<file path="src/rtl/sha256_drv_pkg.sv">
// Shared types and constants for the SHA256 host-side block driver.
package sha256_drv_pkg;

  typedef enum logic [2:0] {
    ST_IDLE = 3'd0,
    ST_FILL = 3'd1,
    ST_SOC  = 3'd2,
    ST_SEND = 3'd3,
    ST_WAIT = 3'd4,
    ST_READ = 3'd5
  } drv_state_t;

  localparam int WORDS_PER_BLOCK = 16;
  localparam int DIGEST_WORDS    = 8;
  localparam int DEFAULT_TIMEOUT = 255;

endpackage

</file>
<file path="src/rtl/sha256_host_driver_if.sv">
// Block interface between the host driver and the SHA256 core.
// The driver owns soc/rd and the outgoing half of the shared data bus;
// the core returns eoc and the bus value it drives during digest reads.
interface sha256_host_driver_if;
  logic        core_soc;
  logic        core_rd;
  logic [31:0] core_data_out;
  logic        core_data_oe;
  logic [31:0] core_data_in;
  logic        core_eoc;

  modport master (
    output core_soc,
    output core_rd,
    output core_data_out,
    output core_data_oe,
    input  core_data_in,
    input  core_eoc
  );

  modport slave (
    input  core_soc,
    input  core_rd,
    input  core_data_out,
    input  core_data_oe,
    output core_data_in,
    output core_eoc
  );
endinterface

</file>
<file path="src/rtl/sha256_blk_buf.sv">
// 16x32 message block buffer: one write port filled from the upstream
// stream, one asynchronous read port used while streaming into the core.
module sha256_blk_buf
  import sha256_drv_pkg::*;
(
  input  logic        clk,
  input  logic        we,
  input  logic [3:0]  waddr,
  input  logic [31:0] wdata,
  input  logic [3:0]  raddr,
  output logic [31:0] rdata
);

  logic [31:0] mem [WORDS_PER_BLOCK];

  // Write port: one word per accepted upstream handshake.
  always_ff @(posedge clk) begin
    if (we) begin
      mem[waddr] <= wdata;
    end
  end

  assign rdata = mem[raddr];

endmodule

</file>
<file path="src/rtl/sha256_host_driver.sv">
// Host-side initiator for the SHA256 core block interface. Buffers each
// pre-padded 512-bit block from the upstream stream, pulses soc, streams
// the 16 words onto the core bus, waits for a fresh eoc, and after the
// last block reads the 8 digest words back and presents them downstream.
module sha256_host_driver
  import sha256_drv_pkg::*;
#(
  parameter int NBLK_W  = 8,
  parameter int TIMEOUT = DEFAULT_TIMEOUT
) (
  input  logic                  clk,
  input  logic                  rst,
  input  logic                  start,
  input  logic [NBLK_W-1:0]     nblocks,
  input  logic [31:0]           word_in,
  input  logic                  word_valid,
  output logic                  word_ready,
  sha256_host_driver_if.master  core,
  output logic [31:0]           digest_word,
  output logic [2:0]            digest_idx,
  output logic                  digest_valid,
  output logic                  busy,
  output logic                  done,
  output logic                  err_timeout
);

  // One extra bit so the counter can reach TIMEOUT without wrapping.
  localparam int TW = $clog2(TIMEOUT + 2);

  drv_state_t        state;
  logic [3:0]        wcnt;
  logic [4:0]        scnt;
  logic [2:0]        rcnt;
  logic [TW-1:0]     tcnt;
  logic [NBLK_W-1:0] blk_rem;
  logic              armed;

  logic              soc_pulse;
  logic              rd_en;
  logic [31:0]       drive_word;
  logic              drive_en;
  logic [31:0]       dig_word;
  logic [2:0]        dig_idx;
  logic              dig_valid;
  logic              done_pulse;
  logic              err_flag;

  logic              buf_we;
  logic [31:0]       buf_rdata;

  assign buf_we = (state == ST_FILL) && word_valid;

  sha256_blk_buf u_buf (
    .clk   (clk),
    .we    (buf_we),
    .waddr (wcnt),
    .wdata (word_in),
    .raddr (scnt[3:0]),
    .rdata (buf_rdata)
  );

  // Main sequencer: state, counters and every registered core/host output.
  always_ff @(posedge clk) begin
    if (rst) begin
      state      <= ST_IDLE;
      wcnt       <= '0;
      scnt       <= '0;
      rcnt       <= '0;
      tcnt       <= '0;
      blk_rem    <= '0;
      armed      <= 1'b0;
      soc_pulse  <= 1'b0;
      rd_en      <= 1'b0;
      drive_word <= '0;
      drive_en   <= 1'b0;
      dig_word   <= '0;
      dig_idx    <= '0;
      dig_valid  <= 1'b0;
      done_pulse <= 1'b0;
      err_flag   <= 1'b0;
    end else begin
      soc_pulse  <= 1'b0;
      dig_valid  <= 1'b0;
      done_pulse <= 1'b0;

      // An eoc low seen any time after soc proves the next high is fresh.
      if ((state == ST_SOC || state == ST_SEND || state == ST_WAIT) && !core.core_eoc) begin
        armed <= 1'b1;
      end

      case (state)
        ST_IDLE: begin
          if (start && (nblocks != '0)) begin
            blk_rem  <= nblocks;
            err_flag <= 1'b0;
            wcnt     <= '0;
            state    <= ST_FILL;
          end
        end

        ST_FILL: begin
          if (word_valid) begin
            wcnt <= wcnt + 4'd1;
            if (wcnt == 4'(WORDS_PER_BLOCK - 1)) begin
              soc_pulse <= 1'b1;
              armed     <= 1'b0;
              scnt      <= '0;
              state     <= ST_SOC;
            end
          end
        end

        ST_SOC: begin
          drive_en   <= 1'b1;
          drive_word <= buf_rdata;
          scnt       <= 5'd1;
          state      <= ST_SEND;
        end

        // scnt 1..16: word scnt-1 on the bus; 17: bus released.
        ST_SEND: begin
          if (scnt < 5'(WORDS_PER_BLOCK)) begin
            drive_word <= buf_rdata;
            scnt       <= scnt + 5'd1;
          end else if (scnt == 5'(WORDS_PER_BLOCK)) begin
            drive_en   <= 1'b0;
            drive_word <= '0;
            scnt       <= scnt + 5'd1;
          end else begin
            tcnt  <= '0;
            state <= ST_WAIT;
          end
        end

        ST_WAIT: begin
          if (armed && core.core_eoc) begin
            blk_rem <= blk_rem - NBLK_W'(1);
            if (blk_rem == NBLK_W'(1)) begin
              rd_en <= 1'b1;
              rcnt  <= '0;
              state <= ST_READ;
            end else begin
              wcnt  <= '0;
              state <= ST_FILL;
            end
          end else if (tcnt == TW'(TIMEOUT)) begin
            err_flag   <= 1'b1;
            done_pulse <= 1'b1;
            state      <= ST_IDLE;
          end else begin
            tcnt <= tcnt + TW'(1);
          end
        end

        // Core presents H[rcnt] while rd is high; it is shown one cycle later.
        ST_READ: begin
          dig_word  <= core.core_data_in;
          dig_idx   <= rcnt;
          dig_valid <= 1'b1;
          rcnt      <= rcnt + 3'd1;
          if (rcnt == 3'(DIGEST_WORDS - 1)) begin
            rd_en      <= 1'b0;
            done_pulse <= 1'b1;
            state      <= ST_IDLE;
          end
        end

        default: begin
          drive_en <= 1'b0;
          rd_en    <= 1'b0;
          state    <= ST_IDLE;
        end
      endcase
    end
  end

  assign busy       = (state != ST_IDLE);
  assign word_ready = (state == ST_FILL);

  assign core.core_soc      = soc_pulse;
  assign core.core_rd       = rd_en;
  assign core.core_data_out = drive_word;
  assign core.core_data_oe  = drive_en;

  assign digest_word  = dig_word;
  assign digest_idx   = dig_idx;
  assign digest_valid = dig_valid;
  assign done         = done_pulse;
  assign err_timeout  = err_flag;

endmodule
</file>
<file path="src/flat_wrapper.sv">
// flat-port wrapper written by rule: the top's interface ports become plain ports
module sha256_host_driver_flat import sha256_drv_pkg::*;
#(
  parameter int NBLK_W  = 8,
  parameter int TIMEOUT = DEFAULT_TIMEOUT
)
  (clk, rst, start, nblocks, word_in, word_valid, word_ready, digest_word, digest_idx, digest_valid, busy, done, err_timeout, core_core_soc, core_core_rd, core_core_data_out, core_core_data_oe, core_core_data_in, core_core_eoc);
  sha256_host_driver_if core_i ();
  input  logic clk;
  input  logic rst;
  input  logic start;
  input  logic [NBLK_W-1:0] nblocks;
  input  logic [31:0] word_in;
  input  logic word_valid;
  output logic word_ready;
  output logic [31:0] digest_word;
  output logic [2:0] digest_idx;
  output logic digest_valid;
  output logic busy;
  output logic done;
  output logic err_timeout;
  output wire logic [$bits(core_i.core_soc)-1:0] core_core_soc;
  output wire logic [$bits(core_i.core_rd)-1:0] core_core_rd;
  output wire logic [$bits(core_i.core_data_out)-1:0] core_core_data_out;
  output wire logic [$bits(core_i.core_data_oe)-1:0] core_core_data_oe;
  input wire logic [$bits(core_i.core_data_in)-1:0] core_core_data_in;
  input wire logic [$bits(core_i.core_eoc)-1:0] core_core_eoc;
  assign core_core_soc = core_i.core_soc;
  assign core_core_rd = core_i.core_rd;
  assign core_core_data_out = core_i.core_data_out;
  assign core_core_data_oe = core_i.core_data_oe;
  assign core_i.core_data_in = core_core_data_in;
  assign core_i.core_eoc = core_core_eoc;
  sha256_host_driver #(.NBLK_W(NBLK_W), .TIMEOUT(TIMEOUT)) u_core (.clk(clk), .rst(rst), .start(start), .nblocks(nblocks), .word_in(word_in), .word_valid(word_valid), .word_ready(word_ready), .core(core_i), .digest_word(digest_word), .digest_idx(digest_idx), .digest_valid(digest_valid), .busy(busy), .done(done), .err_timeout(err_timeout));
endmodule
</file>
<file path="config.mk">
export PLATFORM = asap7
export DESIGN_NAME = sha256_host_driver_flat
export DESIGN_NICKNAME = d
export VERILOG_FILES = /design/src/rtl/sha256_drv_pkg.sv /design/src/rtl/sha256_host_driver_if.sv /design/src/rtl/sha256_blk_buf.sv /design/src/rtl/sha256_host_driver.sv /design/src/flat_wrapper.sv
export SDC_FILE = /design/constraint.sdc
export NUM_CORES = 1
export LEC_CHECK = 0
export BUFFER_PORTS_ARGS = -buffer_cell BUFx2_ASAP7_75t_R
export CAP_MARGIN = 20
export CORE_ASPECT_RATIO = 0.75
export CORE_MARGIN = 3
export CORE_UTILIZATION = 66
export CORNER = TC
export DETAILED_ROUTE_END_ITERATION = 8
export PLACE_DENSITY_LB_ADDON = 0.08
export SYNTH_ARGS = -nofsm -noshare
export SYNTH_HDL_FRONTEND = slang
export SYNTH_SLANG_ARGS = --single-unit
</file>
<file path="constraint.sdc">
# times in ps, capacitances in fF
create_clock -name clk -period 610 [get_ports clk]
set_input_delay 61 -clock clk [delete_from_list [all_inputs] [get_ports clk]]
set_output_delay 61 -clock clk [all_outputs]
set_load 2 [all_outputs]
</file>
After elaboration in Yosys (flattened, before gate mapping)
Memory sizes are Yosys's and may differ from the RTL's. A register that Yosys moved wholly into a read port is not among the register bits.
Index checks and enable logic that the tools add are counted.
{"block": "totals", "elab_cells": 140, "reg_bits": 106, "ramBits": 512, "memories": 1, "input_bits": 77}
{"block": "classes", "reduce_logical": 29, "n_addsub": 5, "n_mux": 59, "bitwise": 4, "eq_ne": 25, "magnitude_cmp": 1}
{"memory": "u_core.u_buf.mem", "words": 16, "word_bits": 32, "rd": 1, "rd_ports_with_merged_regs": 1, "write_ports": 1, "line_no": "sha256_blk_buf.sv:14", "text": "logic [31:0] mem [WORDS_PER_BLOCK];"}
{"cell": "32-bit 2-to-1 mux", "n": 2}
{"cell": "32-bit one-hot mux with 2 select lines", "n": 1}
{"cell": "9-bit 2-to-1 mux", "n": 4}
{"cell": "3-bit 2-to-1 mux", "n": 11}
{"cell": "4-bit 2-to-1 mux", "n": 6}
{"cell": "5-bit 2-to-1 mux", "n": 4}
{"cell": "2-bit inequality test (second input constant)", "n": 10}
{"cell": "1-bit 2-to-1 mux", "n": 19}
{"cell": "3-bit one-hot mux with 6 select lines", "n": 1}
{"cell": "9-bit one-hot mux with 2 select lines", "n": 1}
{"cell": "8-bit 2-to-1 mux", "n": 2}
{"cell": "8-bit one-hot mux with 2 select lines", "n": 1}
{"cell": "5-bit one-hot mux with 3 select lines", "n": 1}
{"cell": "4-bit one-hot mux with 3 select lines", "n": 1}
{"cell": "4-bit AND reduction", "n": 3}
{"cell": "5-bit AND reduction", "n": 2}
{"cell": "9-bit by 1-bit adder with 9-bit output (second input constant)", "n": 1}
{"cell": "3-bit equality test (second input constant)", "n": 3}
{"cell": "9-bit by 8-bit equality test with 1-bit output (second input constant)", "n": 1}
{"cell": "3-bit AND reduction", "n": 3}
{"cell": "3-bit nonzero test", "n": 3}
{"cell": "8-bit by 1-bit equality test with 1-bit output (second input constant)", "n": 1}
{"cell": "2-bit nonzero test", "n": 4}
{"cell": "8-bit nonzero test", "n": 1}
{"cell": "other kinds (23)", "n": 37}

Longest topological paths before layout
Gate-level depths: netlist (run 1).
{"block": "logic_depth", "ltp_word": 8, "mapped_depth": 8, "mapped_depth_nobuf": 5}

Modules after synthesis
A second synthesis (run 1) with hierarchy kept.
{"block": "unflattened", "cells_unflattened": 3261, "hier_area_um2": 417.557}
{"mod": "sha256_blk_buf", "n_inst": 1, "seq_area_each_um2": 149.299, "cells_each": 2673, "area_each_um2": 344.161}
{"mod": "sha256_host_driver", "n_inst": 1, "seq_area_each_um2": 30.910, "cells_each": 588, "area_each_um2": 73.396}

Least setup slack after synthesis (run 1)
Ideal clock, no wire load.
{"block": "synth_path", "path_type": "register to register", "start": "register u_core.tcnt[2]", "end": "register u_core.tcnt[1]", "n_path_buf": 0, "stages_incl_launch_ff": 6, "synth_period_minus_slack_ps": 289.1, "slack_ps": 320.9, "required_time_ps": 589.3, "t_arrival_ps": 268.3, "path_cell_list": "DFFHQNx1 OR4x1 OR4x2 AO32x1 OA211x2 OAI21x1"}
{"block": "synth_via", "elab_chain_cells": 3}
{"item": "from (decl)", "line_no": "sha256_host_driver.sv:34", "text": "logic [TW-1:0] tcnt;"}
{"item": "from (signal assigned)", "line_no": "sha256_host_driver.sv:151", "text": "tcnt <= tcnt + TW'(1);"}
{"item": "9-bit by 8-bit equality test with 1-bit output", "line_no": "sha256_host_driver.sv:146", "text": "end else if (tcnt == TW'(TIMEOUT)) begin"}
{"item": "2-bit inequality test (no line)"}
{"item": "5-bit AND reduction (no line)"}
Every way passes these cells.
A chain may end at the register's enable or synchronous reset.

==> summary.md, run 1 <==
| Metric | Value |
|---|---|
| H-tree Lvls | `1` |
| Dpl hpwl | `around 5.1 mm` |
| TritonCTS clock tree | `built` |
| Cell-internal power | `2.071 mW` |
| Seq pwr share | `a little over half` |
| Yosys cell types | `39` |
| Required @ worst endpoint | `703 ps` |
| Ant. Diodes | `0` |
| Post_cts resized | `0` |
| Hold Fails Final Rpt | `0` |
| Most common cell after layout, fill and taps aside | `AO21x1` |
| CTS buffer count | `30` |
| Port buffer count | `151` |
| # IOs | `152` |
| Reg2reg setup slack | `about 160 ps` |
| Largest net degree at the start of global routing | `between 100 and 150` |
| First-pass GRT wire length | `13.03 mm` |
| R2R depth | `5` |
| Tmin final | `approximately 450 ps` |
| Sw frac | `25.60%` |
| TritonCTS Sinks | `just over 600` |
| Routed vias/inst | `~8.0` |
| Avg Inst Size Synth | `between 0.1 and 0.15 µm²` |
| Final Core Density | `69.48%` |
| Clock Tree Buf Depth | `3` |
| CP Data Arrival Time | `~540 ps` |
| CP Max Fanout | `around 120` |
| Warnings from Yosys | `1` |
| Total negative slack | `0 ps` |
| Peak supply drop | `3.010 mV` |
| Die X | `between 30 and 40 µm` |
| P_leak | `approximately 420 nW` |
| Yosys top cell area share | `between 40% and 50%` |
| Final Wtd Congestion | `between 0.5 and 0.6` |
| Area growth syn-to-layout | `3.525%` |
| Syn nets | `3375` |
| Nets@finish | `3346` |
| Routed WL per cell | `2.432 µm` |
| Sw power | `between 0.7 and 0.8 mW` |
| WL final | `8.487 mm` |
| Hold depth | `3` |
| Drt first pass iters | `4` |
| Worst Max-Slew Pin Slew | `about 310 ps` |
| M2 wire length | `~3.2 mm` |
| DRC | `0` |
| DR vias | `27969` |
| Top FF cell, synth | `DFFHQNx1` |
| Critical path class | `register to register` |
| Clock latency at the later pin of the worst-skew pair | `about 110 ps` |
| Site Rows | `just under 80` |
| Initial DRC count | `801` |
| F_max | `between 2000 and 2500 MHz` |
| Total grt overflow | `0` |
| Core Box Area | `about 600 µm²` |
| Die H | `approximately 28 µm` |
| Clk root buf | `BUFx8` |
| Seq/Total Area, Yosys | `a little over two fifths` |
| Vias in the first global route | `25036` |
| Synth top area cells | `DFFHQNx1 44%, AO21x1 13%, NOR2x1 11%` |
| Crit path launch type | `register` |
| Most frequent cells in the layout | `628 x AO21x1, 619 x DFFHQNx1, 527 x NOR2x1` |
| Final ANT Viol Nets | `0` |
| GRT Overall Usage | `between 10% and 20%` |
| CP endpoint kind | `register` |
| Design area | `around 430 µm²` |
| PwrDens | `approximately 6500 nW/µm²` |
| M3 wire len | `between 4 and 5 mm` |
| Unrepaired setup endpoints after global routing | `false` |
| Die Area | `around 960 µm²` |
| Netlist Area Pre-Place | `around 410 µm²` |
| Outcome | `complete, no violations` |
| Post-CTS setup buffers | `0` |
| Final Cycle Share | `73.40%` |
| Clk_skew | `around 13 ps` |
| Initial Util | `between 60 and 70%` |
| Synth area leader | `DFFHQNx1` |
| Maxcap violations | `0` |
| Layout cell share with drive strength beyond 1 | `between 20% and 30%` |
| DR WL M4 | `about 960 µm` |
| Setup violators final | `0` |
| Cell count after synthesis | `approximately 3300` |
| FF+latch count, synth | `just over 600` |
| Post-synth ARST share | `0%` |
| Hold Path Class | `input pin to register` |
| Clk pwr share | `a little under a third` |
| CTS clock-pin slew for the worst setup and hold paths | `19 ps` |
| Relative slew slack | `around 2.4%` |
| Comb power frac | `between 10% and 20%` |
| Slew Limit Fails | `0` |
| Area of placed instances | `a little over 400 µm²` |
==> flip-flops by register name, indices dropped and copies added, names as in the netlist, named ones only <==
signal                     count
u_core.u_buf.mem             512
u_core.core.core_data_out     32
u_core.digest_word            32
u_core.tcnt                    9
u_core.blk_rem                 8
u_core.scnt                    5
u_core.wcnt                    4
u_core.digest_idx              3
u_core.rcnt                    3
u_core.state                   3
u_core.armed                   1
u_core.core.core_data_oe       1
u_core.core.core_rd            1
u_core.core.core_soc           1
u_core.digest_valid            1
u_core.done                    1
u_core.err_timeout             1
==> through the flow <==
stage | hold slack, ps | total power, mW | setup WS (ps) | instances
detailed placement | 54.84 | 1.981 | 180.7 | 3401
finish | 5.644 | 2.785 | 162.2 | 3490
floorplan | 51.95 | 1.923 | 320.9 | 3298
CTS | 0.1834 | 2.789 | 178.0 | 3488
global placement | 53.55 | 1.972 | 187.2 | 3401
global route | 0.1757 | 2.848 | 158.0 | 3490
==> routing by layer <==
layer  GRT usage (%)  vias to the layer above  part of all wire, %
M5             1.934                        4                  3.1
M2             24.16                    15130                   38
M6                 0                        0                0.047
M3             20.72                     1771                   48
M1                 -                    10869                    -
M4             1.897                      195                   11
M7                 0                        -                    0
==> what timing repair did <==
action / CTS / global route
setup endpoints to repair: 0 / 0
hold endpoints to repair: 246 / 17
hold buffers: 32 / 2
==> power groups by stage <==
stage               logic, mW  registers [mW]  clock network (mW)
global route            0.520            1.45               0.878
CTS                     0.494            1.45               0.845
detailed placement      0.488            1.49                   0
finish                  0.496            1.45               0.842
global placement        0.481            1.49                   0
floorplan               0.446            1.48                   0
==> worst max-delay path, stage by stage (launching register included) <==
cell and delay, ps:
DFFHQNx3 115, BUFx6f 61, OA211x2 84, OR3x1 32, AO32x1 33, AO21x1 23
==> layout make-up <==
class	instances	area (µm²)
Tap cell	198	5.774
Inverter	329	14.48
Clock buffer	45	12.32
Sequential cell	622	181.4
Timing Repair Buffer	221	18.04
Fill cell	3116	187.7
Multi-Input combinational cell	2065	194.5
Clock inverter	10	0.7582
==> cells by family after synthesis <==
kind of cell           synth area share, %
flip-flops                           43.94
AO/OA/AOI/OAI                        25.65
AND/OR/NAND/NOR                      21.47
buffers and inverters                8.936
==> synth_stat cells (11+ instances only) <==
cell type / instances
AO32x1: 44
OAI21x1: 47
NAND2x1: 240
NOR2x1: 527
AND3x1: 17
AND2x2: 26
OR2x2: 72
AO21x1: 628
DFFHQNx1: 622
INVx1: 327
OA21x2: 52
BUFx3: 60
AND4x1: 11
OR3x1: 81
BUFx2: 204
OA211x2: 265
==> path summary, 6_finish.rpt <==
path,end,start
worst max-delay path,u_core.core.core_data_out[26],register
worst max register to register,u_core.core.core_data_out[26],register
worst min-delay path,u_core.blk_rem[6],nblocks[6]
worst min register to register,u_core.tcnt[8],u_core.tcnt[8]
Power figures use the tool's default switching activity.
==> run 2: changes to the inputs <==
CORE_UTILIZATION = 56   (was 66)
clock period = 390 ps   (was 610 ps; I/O delays follow)
==> run 2 against run 1 <==
Setup slack got worse by 120 ps. Sequential cell count unchanged. Sequential share of layout area decreased by 1.1 points. Via count increased by 1.8%. Critical path depth increased by 1. First-iteration DRC count decreased by 13%. Core utilization decreased by 9.1 points. Final cell count increased by 3.4%. Sequential power increased by 56%. Critical path type unchanged. Largest power group unchanged. Highest routed layer is now M5.
==> summary.md, run 2 (same netlist as run 1, synthesis figures left out) <==
| Metric | Value |
|---|---|
| Initial DRC count | `694` |
| DRC | `0` |
| Site Rows | `86` |
| DR WL M4 | `about 900 µm` |
| Maxcap violations | `0` |
| M2 wire length | `3.639 mm` |
| Setup violators final | `0` |
| Dpl hpwl | `between 5 and 6 mm` |
| H-tree Lvls | `2` |
| CTS buffer count | `34` |
| Initial Util | `56.76%` |
| Reg2reg start | `u_core.state[2]` |
| Final ANT Viol Nets | `0` |
| TritonCTS Sinks | `around 620` |
| Most common cell after layout, fill and taps aside | `AO21x1` |
| Hold_sp | `word_in[7]` |
| F_max | `roughly 2900 MHz` |
| Relative slew slack | `between 40% and 50%` |
| First-pass GRT wire length | `roughly 14 mm` |
| Post_cts resized | `0` |
| Sw frac | `between 20% and 30%` |
| Peak supply drop | `4.992 mV` |
| Area growth syn-to-layout | `6.304%` |
| Crit path launch type | `register` |
| Total negative slack | `0 ps` |
| Final Wtd Congestion | `~0.56` |
| Clk_skew | `a little under 10 ps` |
| Post-CTS setup buffers | `0` |
| Clk pwr share | `approximately a third` |
| Hold Path Class | `input pin to register` |
| Most frequent cells in the layout | `628 x AO21x1, 619 x DFFHQNx1, 527 x NOR2x1` |
| Worst reg2reg path endpoint | `u_core.u_buf.mem[1][7]` |
| R2R depth | `6` |
| PwrDens | `around 10000 nW/µm²` |
| M3 wire len | `4.169 mm` |
| Reg2reg setup slack | `40 ps` |
| Largest net degree at the start of global routing | `between 100 and 150` |
| Port buffer count | `151` |
| Critical path class | `register to register` |
| Die H | `a little under 30 µm` |
| Hold Fails Final Rpt | `0` |
| Ant. Diodes | `0` |
| CP Max Fanout | `14` |
| Vias in the first global route | `between 20000 and 30000` |
| Core Box Area | `between 700 and 800 µm²` |
| Hold_buf cts | `between 80 and 90` |
| Comb power frac | `between 10% and 20%` |
| Clock Tree Buf Depth | `3` |
| CP endpoint kind | `register` |
| Die Area | `between 1000 and 1500 µm²` |
| Die X | `~37 µm` |
| CP Data Arrival Time | `between 400 and 500 ps` |
| Drt first pass iters | `4` |
| Top reg by flops | `u_core.u_buf.mem` |
| # IOs | `~150` |
| Layout cell share with drive strength beyond 1 | `a little under a quarter` |
| Routed vias/inst | `7.889` |
| Unrepaired setup endpoints after global routing | `false` |
| Clk root buf | `BUFx8` |
| Outcome | `complete, no violations` |
| Hold path endpoint | `u_core.u_buf.mem[2][7]` |
| Worst Max-Slew Pin Slew | `191.2 ps` |
| Hold depth | `3` |
| Tmin final | `approximately 350 ps` |
| TritonCTS clock tree | `built` |
| Seq pwr share | `between 50% and 60%` |
| CTS clock-pin slew for the worst setup and hold paths | `about 18 ps` |
| WL final | `about 9 mm` |
| Largest register FFs | `512` |
| Nets@finish | `between 3000 and 4000` |
| P_leak | `~440 nW` |
| DR vias | `between 20000 and 30000` |
| GRT Overall Usage | `under 10%` |
| Clock latency at the later pin of the worst-skew pair | `95 ps` |
| Routed WL per cell | `roughly 2.5 µm` |
| Cell-internal power | `between 3 and 4 mW` |
| Sw power | `around 1.1 mW` |
| Tot Pwr | `roughly 4.5 mW` |
| Required @ worst endpoint | `around 470 ps` |
| Slew Limit Fails | `0` |
| Total grt overflow | `0` |
| Final Cycle Share | `89.67%` |
## run 2: cell types whose count changed in the layout (fill, tap and decap cells not counted)
cell          before  now
BUFx16f           28   32
INVx5              1    0
BUFx6f            20   36
BUFx10             6   10
BUFx2            188  243
BUFx4f             4    7
CKINVDCx9p33       0    1
INVx3             11    4
BUFx8              3    5
BUFx3             14   37
## run 2: layer usage
layer | global-route usage, % | part of all wire, %
M2 | 23.36 | 41
M3 | 18.63 | 46
M4 | 2.079 | 10
M5 | 1.943 | 3.0
M6 | 0 | 0
M7 | 0 | 0
## run 2: worst max-delay path, cell delays in order, from the launching register on
cell	delay [ps]
DFFHQNx1	78
AND2x4	33
AND5x1	52
AND3x1	78
BUFx3	54
NOR2x1	16
AO21x1	25
## run 2: worst max path at each step
| stage | slack [ps] | endpoint | start | depth (start not counted) |
|---|---|---|---|---|
| after CTS | 43 | u_core.u_buf.mem[1][7] | u_core.state[2] | 6 |
| after global placement | 58 | u_core.u_buf.mem[1][6] | u_core.state[2] | 5 |
| after detailed placement | 51 | u_core.u_buf.mem[1][7] | u_core.state[2] | 5 |
| after global routing | 31 | u_core.u_buf.mem[1][7] | u_core.state[2] | 6 |
| final | 40 | u_core.u_buf.mem[1][7] | u_core.state[2] | 6 |
| after floorplan | 101 | u_core.tcnt[1] | u_core.tcnt[2] | 5 |
## run 2: cell type report
type | count | area (µm²)
multi-input combinational | 2065 | 194.5
inverter | 329 | 14.48
timing repair buffer | 314 | 27.18
clock inverter | 3 | 0.5540
tap | 216 | 6.299
sequential | 622 | 181.4
clock buffer | 59 | 14.33
fill | 3783 | 288.4
## run 2: power by group through the flow
stage	Clock [mW]	Combinational [mW]	Sequential, mW
2_1_floorplan	0	0.697	2.31
6_report	1.42	0.802	2.26
5_1_grt	1.48	0.840	2.27
3_3_place_gp	0	0.773	2.33
3_5_place_dp	0	0.781	2.33
4_1_cts	1.43	0.800	2.27
## run 2: per-stage QoR
stage | instances | utilization [%] | setup slack (ps) | area (µm²) | hold WS [ps]
global route | 3608 | 60.34 | 30.52 | 438.8 | 0.02393
global placement | 3461 | 57.44 | 57.81 | 417.7 | 52.95
CTS | 3608 | 60.34 | 43.49 | 438.8 | 0.09304
floorplan | 3298 | - | 100.9 | 412.8 | 47.20
detailed placement | 3461 | 57.44 | 51.23 | 417.7 | 54.54
finish | 3608 | 60.34 | 40.27 | 438.8 | 6.660
==> run 3: changes to the inputs <==
SYNTH_HIERARCHICAL = 1   (was not set)
SYNTH_MINIMUM_KEEP_SIZE = 0   (was not set)
==> run 3 against run 2 <==
Clock skew up 5.2 ps. Wire length rose by 1.4%. Cell area increased by 0.80%. Total power rose by 0.81%. Global-route usage fell by 0.15 points. Non-clock buffer count increased by 77. Core utilization rose by 0.17 points. Synthesized area increased by 1.2%. Synthesized cell count is 1.1% lower. Critical path depth up 2. Critical path type unchanged.
==> summary.md, run 3 <==
| Metric | Value |
|---|---|
| Relative slew slack | `40.20%` |
| Clk root buf | `BUFx8` |
| Die X | `37.53 µm` |
| H-tree Lvls | `1` |
| Hold_sp | `nblocks[0]` |
| FF+latch count, synth | `just over 600` |
| Tot Pwr | `about 4.5 mW` |
| PwrDens | `a little over 10000 nW/µm²` |
| Clock latency at the later pin of the worst-skew pair | `around 110 ps` |
| TritonCTS clock tree | `built` |
| Worst Max-Slew Pin Slew | `between 150 and 200 ps` |
| Reg2reg start | `u_core/state[1]` |
| Core Box Area | `around 730 µm²` |
| CP endpoint kind | `register` |
| Reg2reg setup slack | `13 ps` |
| First-pass GRT wire length | `13.72 mm` |
| Synth area leader | `DFFHQNx1` |
| Peak supply drop | `roughly 5.7 mV` |
| CTS buffer count | `31` |
| Most common cell after layout, fill and taps aside | `DFFHQNx1` |
| Clk_skew | `approximately 15 ps` |
| Clock Tree Buf Depth | `3` |
| CP Max Fanout | `16` |
| Netlist Area Pre-Place | `around 420 µm²` |
| Crit path from | `u_core/state[1]` |
| Routed WL per cell | `roughly 2.5 µm` |
| Unrepaired setup endpoints after global routing | `false` |
| Outcome | `complete, no violations` |
| Ant. Diodes | `0` |
| Final ANT Viol Nets | `0` |
| Total negative slack | `0 ps` |
| Hold path endpoint | `u_core/blk_rem[0]` |
| Design area | `approximately 440 µm²` |
| GRT Overall Usage | `under 10%` |
| Cell count after synthesis | `~3300` |
| Hold Path Class | `input pin to register` |
| Setup violators final | `0` |
| DR vias | `between 20000 and 30000` |
| Placed insts | `3431` |
| Initial Util | `roughly 57%` |
| Nets@finish | `3479` |
| Hold Fails Final Rpt | `0` |
| Top FF cell, synth | `DFFHQNx1` |
| TritonCTS Sinks | `approximately 600` |
| Post_cts resized | `0` |
| Critical path class | `register to register` |
| Post-route insts no fill | `3641` |
| Maxcap violations | `0` |
| # IOs | `between 150 and 200` |
| Final Cycle Share | `96.57%` |
| Largest net degree at the start of global routing | `78` |
| Routed vias/inst | `7.771` |
| Final Wtd Congestion | `about 0.55` |
| Vias in the first global route | `24980` |
| Tmin final | `between 300 and 400 ps` |
| Yosys top cell area share | `43.16%` |
| Required @ worst endpoint | `482 ps` |
| Synth top area cells | `DFFHQNx1 43%, NOR2x1 9.9%, AO21x1 9.8%` |
| Area of placed instances | `417.8 µm²` |
| CP Data Arrival Time | `between 400 and 500 ps` |
| F_max | `2655 MHz` |
| Commonest cells in the synthesized netlist | `618 x DFFHQNx1, 472 x NOR2x1, 469 x AO21x1, 365 x INVx1, 338 x NAND2x1` |
| Syn nets | `3338` |
| Die Area | `1113 µm²` |
| Total grt overflow | `0` |
| Area occupied by multi-input gates | `193.8 µm²` |
| Area growth syn-to-layout | `5.939%` |
| Dpl hpwl | `between 5 and 6 mm` |
| Slew Limit Fails | `0` |
| Layout cell share with drive strength beyond 1 | `roughly 30%` |
| Fill cells | `3771` |
| Post-synth ARST share | `0%` |
| Warnings from Yosys | `34` |
| Seq/Total Area, Yosys | `a little over two fifths` |
| Count leader, synth | `DFFHQNx1` |
| Dpl ws | `about 34 ps` |
| Final Core Density | `between 60% and 70%` |
| Site Rows | `86` |
| Avg Inst Size Synth | `roughly 0.13 µm²` |
| Post-CTS setup buffers | `0` |
| WL final | `slightly above 9 mm` |
| CTS clock-pin slew for the worst setup and hold paths | `21 ps` |
| Hold depth | `5` |
| Worst setup margin | `around 13 ps` |
| Yosys cell types | `35` |
| Most frequent cells in the layout | `618 x DFFHQNx1, 472 x NOR2x1, 469 x AO21x1` |
| Initial DRC count | `876` |
| Hold slack | `between 5 and 6 ps` |
| Drt first pass iters | `4` |
| P_leak | `approximately 430 nW` |
| Port buffer count | `151` |
| Largest register FFs | `a little over 500` |
| R2R depth | `8` |
| Top reg by flops | `u_core/u_buf/mem` |
| Crit path launch type | `register` |
| Die H | `between 20 and 30 µm` |
| Worst reg2reg path endpoint | `u_core/u_buf/mem[3][5]` |
| DRC | `0` |
| FF+latch area | `180.2 µm²` |
==> run 3: changes by cell type in the layout (fill, tap and decap cells not counted), sizes merged, moves of 55 or more <==
| cell | delta |
|---|---|
| NAND2 | +98 |
| OR3 | -63 |
| AO21 | -159 |
| BUF | +62 |
| OA33 | +65 |
| NOR2 | -55 |
==> run 3: worst max-delay path by stage <==
stage                               end
6_report         u_core/u_buf/mem[3][5]
5_1_grt         u_core/u_buf/mem[3][29]
4_1_cts         u_core/u_buf/mem[3][29]
3_5_place_dp    u_core/u_buf/mem[3][15]
3_3_place_gp    u_core/u_buf/mem[3][16]
2_1_floorplan  u_core/u_buf/mem[13][10]
==> run 3: cells by family (layout without fill, tap and decap cells) <==
logic type | Yosys count | after routing | synth area share, %
and+or+nand+nor | 1004 | 1004 | 21.70
buffers and inverters | 651 | 815 | 10.43
DFF | 618 | 618 | 43.16
AOI/OAI and AO/OA | 988 | 988 | 24.71
==> run 3: power breakdown <==
group | switching (mW) | internal (mW)
Clock | 0.656 | 0.648
Sequential | 0.117 | 2.16
Combinational | 0.411 | 0.523
Total | 1.18 | 3.33
==> run 3: metal layers <==
layer / track usage (%) / share of wire [%] / wire [µm]
M2: 23.61 / 42 / 3828
M3: 18.52 / 47 / 4248
M4: 1.819 / 9.1 / 826
M5: 1.229 / 2.2 / 201
M6: 0 / 0 / 0
M7: 0 / 0 / 0
==> run 3: area by class of cell <==
type | count | area share (%)
repair buffers | 391 | 7.347
multi-input cells | 1992 | 43.81
clock inverters | 12 | 0.3362
well taps | 216 | 1.424
flip-flops and latches | 618 | 40.74
clock buffers | 44 | 2.666
inverters | 368 | 3.675
==> run 3: critical path, stage by stage (launching register included) <==
cell and delay [ps]:
DFFHQNx1 58, NAND2x1 21, OR3x1 43, INVx1 46
AND3x1 47, AND2x2 55, BUFx6f 38, NOR2x1 15
AO21x1 23
==> run 3: repair_timing <==
action,CTS,global route
setup endpoints to repair,0,0
hold endpoints to repair,565,0
hold buffers,154,0
